$ cat config.mk
export PLATFORM = asap7
export DESIGN_NAME = ecc_dec_16to11_pipe
export DESIGN_NICKNAME = d
export VERILOG_FILES = /design/src/rtl/ecc_dec_16to11_pipe.sv
export SDC_FILE = /design/constraint.sdc
export NUM_CORES = 1
export LEC_CHECK = 0
export ABC_AREA = 1
export BUFFER_PORTS_ARGS = -buffer_cell BUFx2_ASAP7_75t_R
export CELL_PAD_IN_SITES_DETAIL_PLACEMENT = 0
export CELL_PAD_IN_SITES_GLOBAL_PLACEMENT = 2
export CORE_MARGIN = 1.2
export CORE_UTILIZATION = 36
export CORNER = BC
export DETAILED_ROUTE_END_ITERATION = 6
export GPL_ROUTABILITY_DRIVEN = 1
export PLACE_DENSITY = 0.89
export SLEW_MARGIN = 20
export SYNTH_ARGS = -nofsm -noshare
export SYNTH_HDL_FRONTEND = slang
export SYNTH_SLANG_ARGS = --single-unit
$ cat constraint.sdc
# times in ps, capacitances in fF
create_clock -name clk -period 180 [get_ports clk]
set_input_delay 27 -clock clk [delete_from_list [all_inputs] [get_ports clk]]
set_output_delay 27 -clock clk [all_outputs]
set_load 5 [all_outputs]
$ cat src/rtl/ecc_dec_16to11_pipe.sv
`timescale 1ns/1ps
`default_nettype none
// ============================================================================
// Module   : ecc_dec_16to11_pipe
// Brief    : Two-stage SECDED decoder for 11-bit data / 16-bit Hamming codewords,
//            with saturating CE/UE counters and first-UE codeword capture.
// Revision : 1.0
// ============================================================================
module ecc_dec_16to11_pipe #(
    parameter int               CNT_W     = 16,
    parameter logic [CNT_W-1:0] CE_THRESH = CNT_W'(8)
) (
    input  logic             clk,
    input  logic             rst_n,
    input  logic             in_valid,
    output logic             in_ready,
    input  logic [15:0]      in_code,
    output logic             out_valid,
    input  logic             out_ready,
    output logic [10:0]      out_data,
    output logic             out_correct,
    output logic             out_uncorrect,
    output logic [3:0]       out_location,
    input  logic             clr_cnt,
    output logic [CNT_W-1:0] cnt_ce,
    output logic [CNT_W-1:0] cnt_ue,
    output logic             ce_alarm,
    output logic             ue_log_valid,
    output logic [15:0]      ue_log_code
);

    logic             r_s1_valid;
    logic [15:0]      r_s1_code;
    logic [3:0]       r_s1_syn;
    logic             r_s1_par;
    logic [15:0]      r_s2_code;

    logic             w_s1_advance;
    logic             w_in_fire;
    logic             w_out_fire;
    logic [3:0]       w_syn;
    logic             w_par;
    logic [15:0]      w_fixed;
    logic [10:0]      w_data;
    logic             w_corr;
    logic             w_unc;
    logic [3:0]       w_loc;

    // Stage 2 may refill whenever the output register is empty or draining.
    assign w_s1_advance = !out_valid || out_ready;
    assign in_ready     = !r_s1_valid || w_s1_advance;
    assign w_in_fire    = in_valid && in_ready;
    assign w_out_fire   = out_valid && out_ready;

    always_comb begin
        w_syn = 4'd0;
        for (int i = 1; i < 16; i++) begin
            if (in_code[i]) begin
                w_syn = w_syn ^ 4'(i);
            end
        end
    end

    assign w_par = ^in_code;

    always_ff @(posedge clk or negedge rst_n) begin
        if (!rst_n) begin
            r_s1_valid <= 1'b0;
            r_s1_code  <= 16'd0;
            r_s1_syn   <= 4'd0;
            r_s1_par   <= 1'b0;
        end else if (in_ready) begin
            r_s1_valid <= in_valid;
            if (w_in_fire) begin
                r_s1_code <= in_code;
                r_s1_syn  <= w_syn;
                r_s1_par  <= w_par;
            end
        end
    end

    // Odd overall parity means a single flip at the syndrome position (0 = parity bit).
    always_comb begin
        w_fixed = r_s1_code;
        if (r_s1_par) begin
            w_fixed[r_s1_syn] = ~r_s1_code[r_s1_syn];
        end
    end

    assign w_data = {w_fixed[15:9], w_fixed[7:5], w_fixed[3]};
    assign w_corr = r_s1_par;
    assign w_unc  = !r_s1_par && (r_s1_syn != 4'd0);
    assign w_loc  = r_s1_par ? r_s1_syn : 4'd0;

    always_ff @(posedge clk or negedge rst_n) begin
        if (!rst_n) begin
            out_valid     <= 1'b0;
            out_data      <= 11'd0;
            out_correct   <= 1'b0;
            out_uncorrect <= 1'b0;
            out_location  <= 4'd0;
            r_s2_code     <= 16'd0;
        end else if (w_s1_advance) begin
            out_valid <= r_s1_valid;
            if (r_s1_valid) begin
                out_data      <= w_data;
                out_correct   <= w_corr;
                out_uncorrect <= w_unc;
                out_location  <= w_loc;
                r_s2_code     <= r_s1_code;
            end
        end
    end

    always_ff @(posedge clk or negedge rst_n) begin
        if (!rst_n) begin
            cnt_ce       <= '0;
            cnt_ue       <= '0;
            ue_log_valid <= 1'b0;
            ue_log_code  <= 16'd0;
        end else if (clr_cnt) begin
            cnt_ce       <= '0;
            cnt_ue       <= '0;
            ue_log_valid <= 1'b0;
            ue_log_code  <= 16'd0;
        end else if (w_out_fire) begin
            if (out_correct && (cnt_ce != '1)) begin
                cnt_ce <= cnt_ce + CNT_W'(1);
            end
            if (out_uncorrect && (cnt_ue != '1)) begin
                cnt_ue <= cnt_ue + CNT_W'(1);
            end
            if (out_uncorrect && !ue_log_valid) begin
                ue_log_valid <= 1'b1;
                ue_log_code  <= r_s2_code;
            end
        end
    end

    always_ff @(posedge clk or negedge rst_n) begin
        if (!rst_n) begin
            ce_alarm <= 1'b0;
        end else begin
            ce_alarm <= (cnt_ce >= CE_THRESH);
        end
    end

endmodule
`default_nettype wire
==> Word level (Yosys, flattened, before mapping) <==
Index checks and enable logic that the tools add are counted.
{ "totals": {"reg_bits": 106, "inputBits": 21, "elab_cells": 95} }
{ "classes": {"n_addsub": 2, "order_cmp": 3, "n_eq_ne": 2, "muxes": 34, "bitwise_logic": 15, "reduce_logical": 24} }
{ "op_table": {"columns": ["operator", "count"], "rows": [
  ["2-to-1 mux 16 bit", 10],
  ["2-to-1 mux 4 bit", 9],
  ["adder 16 x 1 -> 16 bit, second input constant", 2],
  ["inequality test 16 bit, second input constant", 2],
  ["bitwise mux 16 bit", 1],
  ["greater-or-equal comparator 16 x 4 -> 1 bit, second input constant", 1],
  ["parity 16 bit", 1],
  ["2-to-1 mux 3 bit", 4],
  ["NOT 2 bit", 6],
  ["NOT 3 bit", 4],
  ["AND reduction 2 bit", 5],
  ["nonzero test 2 bit", 4],
  ["logical AND 1 bit", 7],
  ["2-to-1 mux 1 bit", 6],
  ["< comparator 4 x 5 -> 1 bit, second input constant", 1],
  ["binary-select mux 1 bit (select 4 bit)", 1],
  ["demux 1 bit (select 4 bit)", 1],
  ["greater-or-equal comparator 4 x 1 -> 1 bit, second input constant", 1],
  ["zero test 1 bit", 4],
  ["2-to-1 mux 2 bit", 2],
  ["NOT 4 bit", 1],
  ["nonzero test 4 bit", 1],
  ["NOT 1 bit, first input constant", 3],
  ["logical OR 1 bit", 2],
  ["NOT 1 bit", 1]
]} }

==> Depth between registers and ports, before layout <==
{ "depth": {"ltp_word": 26, "depth_mapped": 9, "depth_no_buf": 8} }

==> Least setup slack after synthesis <==
No wires, ideal clock.
{ "synth_timing": {"path_type": "register to register", "startpoint": "register cnt_ce[1]", "endpoint": "register cnt_ce[2]", "setup_time_ps": 14.9, "arrival_ps": 191.2, "t_required_ps": 165.1, "slack_ps": -26.0, "stages_incl_launch_ff": 9, "cell_sequence": "DFFASRHQNx1 NOR2x2 NAND2x2 NOR2x2 NAND2x2 AOI21x1 INVx4 AOI21x1 NOR2x1"} }
{ "synth_via": {"elab_chain_len": 4} }
{ "synth_lines": {"columns": ["element", "line", "rtl"], "rows": [
  ["start: declaration", "25", "output logic [CNT_W-1:0] cnt_ce,"],
  ["start signal: assignment", "128", "cnt_ce <= cnt_ce + CNT_W'(1);"],
  ["adder 16 x 1 -> 16 bit or inequality test 16 bit (tied branches)", "128, 127", null],
  ["2-to-1 mux 16 bit or logical AND 1 bit (tied branches)", "127", "if (out_correct && (cnt_ce != '1)) begin"],
  ["2-to-1 mux 16 bit or nonzero test 2 bit (tied branches)", null, null],
  ["2-to-1 mux 16 bit or AND reduction 2 bit (tied branches)", null, null]
]} }
Several ways; a longest one is shown, not always the timed one. The select of a mux whose other input is x is not followed.
A chain may end at the register's enable or synchronous reset.

==> Worst setup path in the final report <==
{ "layout_timing": {"startpoint": "register r_s1_syn[0]", "endpoint": "register out_data[4]"} }
{ "layout_via": {"elab_chain_len": 6} }
{ "layout_lines": {"columns": ["element", "line", "rtl"], "rows": [
  ["start: declaration", "34", "logic [3:0] r_s1_syn;"],
  ["start signal: assignment", "76", "r_s1_syn <= w_syn;"],
  ["< comparator 4 x 5 -> 1 bit (implied by the code) or greater-or-equal comparator 4 x 1 -> 1 bit (tied branches)", "86", "w_fixed[r_s1_syn] = ~r_s1_code[r_s1_syn];"],
  ["logical AND 1 bit (implied by the code)", "86", null],
  ["2-to-1 mux 1 bit (implied by the code)", "86", null],
  ["demux 1 bit (select 4 bit)", "86", null],
  ["bitwise mux 16 bit *", "86", null],
  ["2-to-1 mux 16 bit *", "85", "if (r_s1_par) begin"],
  ["end signal: assignment", "106", "out_data <= w_data;"],
  ["end: declaration", "20", "output logic [10:0] out_data,"]
]} }
Every way passes the cells marked *; elsewhere a longest branch is shown, timed or not. The select of a mux whose other input is x is not followed.

==> results_dict.tcl <==
set metrics [dict create \
    violations "setup timing" \
    grt.total_usage 0.0738 \
    status "complete, but fails checks" \
    wl_per_cell_um 1.82 \
    antennaDiodeCount 0 \
    synth_top_area_frac 0.432 \
    tightest_slew_ps 76.6 \
    place_area_um2 115 \
    ys_ff_latch 106 \
    viasPerCell 6.07 \
    m2Wirelength_um 794 \
    max-cap-violations 0 \
    cts_num_sinks 106 \
    yosys.area.top_type "DFFASRHQNx1" \
    postRouteWirelength_um 2050 \
    die_y_um 18.5 \
    rows 59 \
    cp_max_fo 7 \
    final_cells 1129 \
    synth_area_um2 93.1 \
    post-place-cells 1030 \
    grt_pass1_vias 6461 \
    yosys-top-cells-area "DFFASRHQNx1 (43%), NOR2x1 (6.9%), XOR2x2 (6.5%)" \
    first_iter_violations 150 \
    nets 1027 \
    power_mw 2.80 \
    yosysSeqAreaShare 0.432 \
    rsz0062_at_grt "yes" \
    arrival_ps 230 \
    cts_buffers 9 \
    clock_latency_ps 54 \
    vdd_ir_drop_max_mv 10.4 \
    synth_commonest_cells "DFFASRHQNx1 (106), INVx1 (105), NOR2x1 (73), NAND2x1 (67), OAI21x1 (50)" \
    dr.pass1.iters 4 \
    dpl.hpwl_um 1560 \
    grt_max_degree 35 \
    m3_length_um 1090 \
    design_area_um2 128 \
    cts.reportedPaths.clkPinSlew_ps 27 \
    power_density_nw_per_um2 21900 \
    root_buffer "BUFx4" \
    fill_cells 1382 \
    power_frac_comb 0.478 \
    multi_input_area_um2 48.8 \
    grt_use_m4 0.0192 \
    cp-end-kind "register" \
    slew_violations 0 \
    p_seq_frac 0.324 \
    yosysWarnings 1 \
    crit_type "register to register" \
    die_w_um 18.5 \
    drt.antenna.violating_nets 0 \
    grt_pass1_wl_um 3260 \
    drc 0 \
    vias 6851 \
    regArea_um2 40.2 \
    min_period_ps 191 \
    gr-usage-m3 0.162 \
    start_util 0.364 \
    portBuffers 89 \
    cpPeakStageDelay_ps 51 \
    crit_chain "BUFx3 -> INVx4 -> NOR3x1 -> NOR2x1 -> NAND3x1 -> NAND2x1 -> BUFx6f -> NOR3x2 -> OAI21x1" \
    max_freq_ghz 5.24 \
    cts_tree "done" \
    swShare 0.441 \
    setup_tns_ps -207 \
    fin_ws_ps -10.8 \
    cp_slowest_cell "DFFASRHQNx1" \
    p_clk_frac 0.198 \
    cpLargestDelayFamily "simple AND/OR/NAND/NOR gates" \
    finalSetupViolCount 45 \
    post-place-ws_ps -4.51 \
    ios 90 \
    synthCells 657 \
    syn_avg_cell_area_um2 0.142 \
    area_delta_synth_final_pct 37.8 \
    synth_cell_types 28 \
    async_flop_share 1.00 \
    finish.utilization 0.502 \
    synth_most_common_cell "DFFASRHQNx1" \
    max-clock-path-buffers 2 \
    period_share 1.06 \
    fin_skew_ps 5.99 \
    dieArea_um2 342 \
    hp-class "input port to asynchronous set/reset pin" \
    worstPathRequired_ps 219 \
    wl_m4_um 127 \
    final_hold_viol_count 0 \
    coreArea_um2 255 \
    slew_headroom 0.761 \
    grt.busiest_layer "M2" \
    htreeDepth 3 \
    path_buf_inv 3 \
    hold_ws_ps 2.24 \
    power_switching_mw 1.24 \
    p_int_mw 1.57 \
    grt_overflow 0 \
    cp-start-kind "register" \
    place.gp.congestion 0.563 \
    layout-drive-gt1-share 0.404 \
    ys.flop_type "DFFASRHQNx1" \
    use_m2 0.164 \
    p_leak_nw 71.7 \
]
power groups by stage:
stage	registers, mW	logic (mW)	clock network (mW)
final	0.909	1.34	0.556
after global routing	0.918	1.40	0.589
after CTS	0.908	1.27	0.563
after detailed placement	0.935	1.18	0
after global placement	0.933	1.17	0
after floorplan	0.930	0.898	0
path summary, 6_finish.rpt:
| path | slack [ps] | end | start | cells past startpoint |
|---|---|---|---|---|
| max in group asynchronous | 147 | out_data[5] | rst_n | 3 |
| min in group clk | 3 | r_s1_code[7] | in_code[7] | 3 |
| max reg2reg | -11 | out_data[4] | r_s1_syn[0] | 9 |
| min reg2reg | 46 | ue_log_code[2] | r_s2_code[2] | 2 |
| min | 2 | cnt_ce[14] | rst_n | 3 |
| max | -11 | out_data[4] | r_s1_syn[0] | 9 |
registers in the layout (all words and copies together) (netlist names):
name           cells
cnt_ce            16
cnt_ue            16
r_s1_code         16
r_s2_code         16
ue_log_code       16
out_data          11
out_location       4
r_s1_syn           4
ce_alarm           1
out_correct        1
out_uncorrect      1
out_valid          1
r_s1_par           1
r_s1_valid         1
ue_log_valid       1
per-layer routing:
layer / vias up / share of wire
M7: - / 0
M6: 0 / 0
M5: 0 / 0.019
M4: 49 / 0.062
M3: 281 / 0.53
M2: 3846 / 0.39
M1: 2675 / -
cell usage in the layout (no fill, tap or decap), drive strengths merged:
| cell type | count |
|---|---|
| NOR2 | 78 |
| OA21 | 11 |
| OAI21 | 50 |
| AND3 | 7 |
| DFFASRHQN | 106 |
| OR4 | 15 |
| AND2 | 7 |
| XOR2 | 38 |
| AO21 | 47 |
| TIEHI | 106 |
| OR5 | 1 |
| OA211 | 1 |
| AND4 | 5 |
| NAND3 | 21 |
| NAND2 | 73 |
| INV | 113 |
| AOI21 | 23 |
| CKINVDC | 5 |
| NOR3 | 12 |
| OR3 | 2 |
| BUF | 266 |
| XNOR2 | 4 |
| AO22 | 20 |
final cells by class:
cell class,count,area share
clock inverter,6,0.0141
multi-input combinational,415,0.380
tie,106,0.0361
timing repair buffer,256,0.177
inverter,112,0.0432
tap,118,0.0268
sequential,106,0.313
clock buffer,10,0.00898
worst register-to-register path: cells and delay by family (launching register included):
| family | cells | stage delay [ps] |
|---|---|---|
| and+or+nand+nor | 5 | 64 |
| DFF | 1 | 51 |
| buffers and inverters | 3 | 52 |
| AOI/OAI and AO/OA | 1 | 10 |
what timing repair did:
action / 4_1_cts / 5_1_grt
setup endpoints to repair: 53 / 71
hold endpoints to repair: 32 / 2
setup buffers: 20 / 21
gates resized for setup: 56 / 56
cloned: 2 / 2
hold buffers: 36 / 2
pin swaps: 31 / 25
logic make-up (layout without fill, tap and decap cells):
group,count (synthesis),count (layout),synth area share
XOR/XNOR,42,42,0.0724
other,1,106,0.000470
flip-flops,106,106,0.432
AND/OR/NAND/NOR,221,221,0.244
AO/OA/AOI/OAI,151,152,0.176
buffers and inverters,136,384,0.0756
(Power assumes the default switching activity.)
